<file path="src/rtl/axi_lite_wr_arbiter.sv">
// Two-master to one-slave AXI4-Lite write-channel arbiter.
// One master owns AW, W and B for a complete write. Round-robin picks the owner when both request.
module axi_lite_wr_arbiter #(
   parameter int ADDR_W = 32,
   parameter int DATA_W = 32
) (
   input  logic                    ACLK,
   input  logic                    ARESETn,
   input  logic [1:0]              m_AWVALID,
   output logic [1:0]              m_AWREADY,
   input  logic [2*ADDR_W-1:0]     m_AWADDR,
   input  logic [5:0]              m_AWPROT,
   input  logic [1:0]              m_WVALID,
   output logic [1:0]              m_WREADY,
   input  logic [2*DATA_W-1:0]     m_WDATA,
   input  logic [2*DATA_W/8-1:0]   m_WSTRB,
   output logic [1:0]              m_BVALID,
   input  logic [1:0]              m_BREADY,
   output logic [3:0]              m_BRESP,
   output logic                    S_AWVALID,
   input  logic                    S_AWREADY,
   output logic [ADDR_W-1:0]       S_AWADDR,
   output logic [2:0]              S_AWPROT,
   output logic                    S_WVALID,
   input  logic                    S_WREADY,
   output logic [DATA_W-1:0]       S_WDATA,
   output logic [DATA_W/8-1:0]     S_WSTRB,
   input  logic                    S_BVALID,
   output logic                    S_BREADY,
   input  logic [1:0]              S_BRESP,
   output logic [1:0]              grant,
   output logic                    busy
);

   localparam int STRB_W = DATA_W / 8;

   typedef enum logic [1:0] {IDLE, XFER, RESP} state_e;

   state_e     state_q, state_d;
   logic [1:0] grant_q, grant_d;
   logic       rrLast_q, rrLast_d;
   logic       awDone_q, awDone_d;
   logic       wDone_q, wDone_d;

   logic gIdx;
   logic awHs;
   logic wHs;
   logic bHs;

   assign gIdx  = grant_q[1];
   assign awHs  = S_AWVALID & S_AWREADY;
   assign wHs   = S_WVALID & S_WREADY;
   assign bHs   = S_BVALID & S_BREADY;
   assign grant = grant_q;
   assign busy  = (state_q != IDLE);

   always_ff @(posedge ACLK) begin
      if (ARESETn) begin
         state_q  <= IDLE;
         grant_q  <= 2'b00;
         rrLast_q <= 1'b1;
         awDone_q <= 1'b0;
         wDone_q  <= 1'b0;
      end else begin
         state_q  <= state_d;
         grant_q  <= grant_d;
         rrLast_q <= rrLast_d;
         awDone_q <= awDone_d;
         wDone_q  <= wDone_d;
      end
   end

   always_comb begin
      state_d  = state_q;
      grant_d  = grant_q;
      rrLast_d = rrLast_q;
      awDone_d = awDone_q;
      wDone_d  = wDone_q;
      case (state_q)
         IDLE: begin
            if (|m_AWVALID) begin
               state_d = XFER;
               // With both requesting, the master not served last wins.
               if (&m_AWVALID) grant_d = rrLast_q ? 2'b01 : 2'b10;
               else            grant_d = m_AWVALID;
            end
         end
         XFER: begin
            awDone_d = awDone_q | awHs;
            wDone_d  = wDone_q | wHs;
            if (awDone_d && wDone_d) begin
               state_d  = RESP;
               awDone_d = 1'b0;
               wDone_d  = 1'b0;
            end
         end
         RESP: begin
            if (bHs) begin
               rrLast_d = gIdx;
               grant_d  = 2'b00;
               state_d  = IDLE;
            end
         end
         default: state_d = IDLE;
      endcase
   end

   always_comb begin
      m_AWREADY = 2'b00;
      m_WREADY  = 2'b00;
      m_BVALID  = 2'b00;
      m_BRESP   = 4'b0000;
      S_AWVALID = 1'b0;
      S_AWADDR  = '0;
      S_AWPROT  = 3'b000;
      S_WVALID  = 1'b0;
      S_WDATA   = '0;
      S_WSTRB   = '0;
      S_BREADY  = 1'b0;
      case (state_q)
         XFER: begin
            S_AWVALID       = m_AWVALID[gIdx] & ~awDone_q;
            S_WVALID        = m_WVALID[gIdx] & ~wDone_q;
            S_AWADDR        = gIdx ? m_AWADDR[ADDR_W +: ADDR_W] : m_AWADDR[0 +: ADDR_W];
            S_AWPROT        = gIdx ? m_AWPROT[5:3] : m_AWPROT[2:0];
            S_WDATA         = gIdx ? m_WDATA[DATA_W +: DATA_W] : m_WDATA[0 +: DATA_W];
            S_WSTRB         = gIdx ? m_WSTRB[STRB_W +: STRB_W] : m_WSTRB[0 +: STRB_W];
            // Ready is withheld once a channel is done so the owner never sees a second accept.
            m_AWREADY[gIdx] = S_AWREADY & ~awDone_q;
            m_WREADY[gIdx]  = S_WREADY & ~wDone_q;
         end
         RESP: begin
            m_BVALID[gIdx] = S_BVALID;
            S_BREADY       = m_BREADY[gIdx];
            if (gIdx) m_BRESP[3:2] = S_BRESP;
            else      m_BRESP[1:0] = S_BRESP;
         end
         default: ;
      endcase
   end

endmodule

</file>
<file path="config.mk">
export PLATFORM = asap7
export DESIGN_NAME = axi_lite_wr_arbiter
export DESIGN_NICKNAME = d
export VERILOG_FILES = /design/src/rtl/axi_lite_wr_arbiter.sv
export SDC_FILE = /design/constraint.sdc
export NUM_CORES = 1
export LEC_CHECK = 0
export BUFFER_PORTS_ARGS = -buffer_cell BUFx2_ASAP7_75t_R
export CAP_MARGIN = 10
export CORE_ASPECT_RATIO = 0.6
export CORE_MARGIN = 1.5
export CORE_UTILIZATION = 34
export CORNER = BC
export CTS_CLUSTER_SIZE = 28
export DETAILED_ROUTE_END_ITERATION = 8
export PLACE_DENSITY = 0.88
export SLEW_MARGIN = 20
export SYNTH_ARGS = -nofsm -noshare
export SYNTH_HDL_FRONTEND = slang
export SYNTH_SLANG_ARGS = --single-unit
</file>
<file path="constraint.sdc">
# times in ps, capacitances in fF
create_clock -name ACLK -period 180 [get_ports ACLK]
set_input_delay 36 -clock ACLK [delete_from_list [all_inputs] [get_ports ACLK]]
set_output_delay 36 -clock ACLK [all_outputs]
set_load 5 [all_outputs]
</file>
# --- Yosys cells after proc, flatten, opt, wreduce, memory -nomap -nowiden ---
# Index checks and enable logic that the tools add are counted.
word_totals:
  regBits: 7
  in_bits: 155
  wordCells: 71
  output_inout_bits: 87
op_classes:
  magnitude_cmp: 2
  n_eq_ne: 5
  reduce_logical: 10
  mux: 35
  bitwise: 14
op_table:
  columns: ["op", "n"]
  rows:
  - ["32-bit two-way mux", 4]
  - ["2-bit two-way mux", 11]
  - ["1-bit two-way mux", 12]
  - ["4-bit two-way mux", 3]
  - ["1-bit AND", 7]
  - ["2-bit AND", 3]
  - ["3-bit two-way mux", 2]
  - ["2-bit != test, second input constant", 3]
  - ["2-bit one-hot mux with 3 select lines", 1]
  - ["3-bit AND reduction", 2]
  - ["2-bit one-hot mux with 2 select lines", 1]
  - ["2-bit AND reduction", 2]
  - ["2-bit nonzero test", 2]
  - ["2-bit by 1-bit == test with 1-bit output, second input constant", 1]
  - ["2-bit == test, second input constant", 1]
  - ["1-bit logical AND", 2]
  - ["2-bit zero test", 1]
  - ["1-bit by 2-bit < comparator with 1-bit output, second input constant", 1]
  - ["1-bit NOT", 2]
  - ["1-bit OR", 2]
  - ["2-bit OR reduction", 1]
  - ["1-bit demux with 1-bit select", 1]
  - ["1-bit greater-or-equal comparator, second input constant", 1]

# --- Longest topological paths before layout ---
depth:
  word_depth: 9
  ltp_mapped: 6
  depth_no_buf: 5

# --- Worst setup path before layout ---
# OpenSTA, ideal clock, no wires.
synth_path:
  path_kind: "reg-to-output"
  from: "register state_q[0]"
  to: "output port S_AWADDR[10]"
  required_time_ps: 144.0
  arrival_ps: 146.6
  path_slack_ps: -2.6
  n_path_buf: 3
  path_stages_with_launch: 7
  path_cell_list: "DFFHQNx1 -> BUFx4f -> INVx3 -> AND2x2 -> BUFx4f -> BUFx2 -> AND2x2"
synth_via:
  elab_chain_cells: 2
synth_rtl:
  columns: ["item", "line", "text"]
  rows:
  - ["from (decl)", "39", "state_e state_q, state_d;"]
  - ["from (signal assigned)", "65", "state_q <= state_d;"]
  - ["2-bit by 1-bit == test with 1-bit output", "120", "case (state_q)"]
  - ["32-bit two-way mux", "120", null]
  - ["to (decl)", "22", "output logic [ADDR_W-1:0] S_AWADDR,"]
# Every way passes these cells.

# --- Final worst setup path ---
layout_path:
  from: "register grant_q[1], in the netlist grant[1]"
  to: "output port S_WVALID"
layout_via:
  elab_chain_cells: 4
layout_rtl:
  columns: ["item", "line", "text"]
  rows:
  - ["from (decl)", "40", "logic [1:0] grant_q, grant_d;"]
  - ["from (signal assigned)", "66", "grant_q <= grant_d;"]
  - ["1-bit two-way mux (not written as such) (2 in a row)", "123", "S_WVALID = m_WVALID[gIdx] & ~wDone_q;"]
  - ["1-bit AND", "123", null]
  - ["1-bit two-way mux", "120", null]
  - ["to (decl)", "24", "output logic S_WVALID,"]
# Every way passes these cells. The select of a mux whose other input is x is not followed.

==> results.sh <==
export IMPL_cap_violations=0
export IMPL_avgRoutedWirePerCell_um=2.29
export IMPL_worstSetupPathType="flop to output port"
export IMPL_finalInstanceArea_um2=54.9
export IMPL_worstPathRequired_ps=144
export IMPL_synthTopCellsByArea="AND2x2 (47%), AO21x1 (24%), DFFHQNx1 (7.2%)"
export IMPL_htree_levels=1
export IMPL_ys_seq_area_share_pct=7.24
export IMPL_port_buffers=241
export IMPL_crit_chain="BUFx6f -> INVx6 -> BUFx12f -> AO21x1 -> AND3x2 -> BUFx6f"
export IMPL_min_period_ps=221
export IMPL_vias=3895
export IMPL_insertedDiodeCount=0
export IMPL_synth_most_common_cell="AND2x2"
export IMPL_grt_usage_pct=10.6
export IMPL_cts_sink_count=7
export IMPL_drc=0
export IMPL_ios=242
export IMPL_p_total_uw=800
export IMPL_crit_family="buffers and inverters"
export IMPL_fin_ws_ps=-40.5
export IMPL_dp_hpwl_mm=1.07
export IMPL_clock_skew_ps=0.664
export IMPL_cp_end_kind="output port"
export IMPL_drive_above_1_share_pct=79.3
export IMPL_globalRouteOverflowTotal=0
export IMPL_wirelength_mm=1.39
export IMPL_die_w_um=14.8
export IMPL_fin_nets=712
export IMPL_fmax_mhz=4530
export IMPL_viasPerCell=6.43
export IMPL_grt_max_degree=28
export IMPL_clock_latency_ps=34
export IMPL_tightest_slew_ps=42.8
export IMPL_fin_crit_sh_pct=123
export IMPL_syn_area_per_cell_um2=0.0922
export IMPL_cts_tree="built"
export IMPL_synth_top_area_share_pct=46.5
export IMPL_finalHoldViolCount=0
export IMPL_final_max_slew_viol_count=0
export IMPL_maxUsedRoutingLayer="M5"
export IMPL_drtIter0Drc=97
export IMPL_leakagePower_uw=0.0460
export IMPL_hold_class="primary input to flop"
export IMPL_yosysUniqueCellTypes=23
export IMPL_path_buf_inv=4
export IMPL_route_m4_wl_um=239
export IMPL_grt_pass1_wl_mm=1.99
export IMPL_syn_inst=306
export IMPL_p_per_area_nw_per_um2=14600
export IMPL_synth_nets=461
export IMPL_async_reset_ff_share_pct=0
export IMPL_cts_root_buf="BUFx4"
export IMPL_yosys_area_top_type="AND2x2"
export IMPL_ys_ff_latch=7
export IMPL_cts_buffer_depth=2
export IMPL_rows=25
export IMPL_routedLengthm2_um=433
export IMPL_cts_buffers=3
export IMPL_postRouteAntennaNets=0
export IMPL_coreArea_um2=79.1
export IMPL_synth_common_cells="AND2x2 (150), AO21x1 (78), BUFx2 (23)"
export IMPL_start_util_pct=35.7
export IMPL_dieArea_um2=148
export IMPL_final_seq_area_um2=2.06
export IMPL_crit_path_max_incr_delay_ps=47
export IMPL_finalSetupViolCount=91
export IMPL_drtPass1Iterations=3
export IMPL_rsz0062_at_grt="yes"
export IMPL_synthFlopType="DFFHQNx1"
export IMPL_tns_ps=-2990
export IMPL_startpoint_type="flop"
export IMPL_cp_arrival_ps=185
export IMPL_cp_max_fo=7
export IMPL_wl_m3_um=587
export IMPL_syn_to_final_growth_pct=94.7
export IMPL_ir_worst_vdd_mv=3.79
export IMPL_status="complete, but fails checks"
export IMPL_postPlaceCellArea_um2=46.8
export IMPL_die_h_um=10.1
export IMPL_fillers=398
export IMPL_slowest_stage="DFFHQNx2"
export IMPL_synth_yosys_warnings=1
export IMPL_holdWs_ps=13.1
export IMPL_multi_input_area_um2=24.3
export IMPL_relSlewSlack_pct=86.6
export IMPL_place_congestion=0.585
export IMPL_violations="setup timing"
export IMPL_syn_area_um2=28.2
export IMPL_grt_pass1_vias=3791
export IMPL_clk_pin_slew_ps=9
export IMPL_path_common_cell="BUFx6f"
==> area by class of cell <==
| type | count | share of cell area (%) |
|---|---|---|
| Timing Repair Buffer | 273 | 47.9 |
| Multi-Input combinational cell | 264 | 44.2 |
| Sequential cell | 7 | 3.74 |
| Tap cell | 50 | 2.65 |
| Inverter | 8 | 0.849 |
| Clock buffer | 4 | 0.690 |
==> where the power goes <==
group | internal [uW] | switching (uW) | total [uW]
combinational | 374 | 289 | 663
sequential | 64.1 | 3.64 | 67.7
clock | 46.6 | 22.5 | 69.1
==> worst paths after layout <==
path | slack, ps | start | cells past startpoint | endpoint
setup / recovery | -41 | grant[1] | 6 | S_WVALID
hold / removal | 13 | ARESETn | 2 | state_q[0]
setup reg to reg | -19 | grant[1] | 8 | grant[0]
hold reg to reg | 51 | grant[0] | 2 | grant[0]
==> state kept, by name, summed over array words and instances (netlist names) <==
name      flops
grant         2
wDone_q       1
awDone_q      1
rrLast_q      1
state_q       2
==> layout by cell type, fill, tap and decap left out <==
master	instances
INVx2	1
INVx1	5
AO21x1	77
AND3x1	7
AO221x1	1
BUFx6f	61
BUFx2	160
AND2x2	143
AND2x4	7
INVx3	1
NAND2x1	6
AND4x1	5
AND3x4	1
DFFHQNx1	6
NOR2x2	1
DFFHQNx2	1
AOI21x1	2
OAI21x1	2
BUFx12f	6
NOR2x1	2
OR2x2	1
NAND2x2	1
AO33x2	2
AND3x2	2
OR3x1	1
INVx6	1
BUFx3	42
AO21x2	1
BUFx4	4
AOI221x1	1
BUFx4f	4
OA21x2	1
==> logic make-up (layout without fill, tap and decap cells) <==
family	count (synthesis)	after routing	share of synthesized area, %
buffers and inverters	35	285	9.04
AOI/OAI and AO/OA	87	87	28.5
and+or+nand+nor	177	177	55.2
DFF	7	7	7.24
==> layer usage <==
| metal | vias to the layer above | track usage, % |
|---|---|---|
| M4 | 135 | 7.35 |
| M5 | 0 | 5.60 |
| M6 | 0 | 0 |
| M7 | - | 0 |
| M2 | 1844 | 19.5 |
| M3 | 416 | 19.9 |
| M1 | 1500 | - |
==> what timing repair did <==
item,CTS,global route
endpoints found under the setup margin,87,92
hold buffers,0,0
pin swaps,7,5
resized for setup,211,21
cloned,7,1
setup buffers,8,2
==> through the flow <==
stage / utilization [%] / worst slack [ps] / instances
after floorplan: - / -1.54 / 306
after global placement: 59.2 / -6.96 / 586
after detailed placement: 59.2 / -8.72 / 586
after CTS: 68.3 / -38.9 / 605
after global routing: 69.5 / -43.6 / 606
final: 69.5 / -40.5 / 606
(Power assumes the default switching activity.)
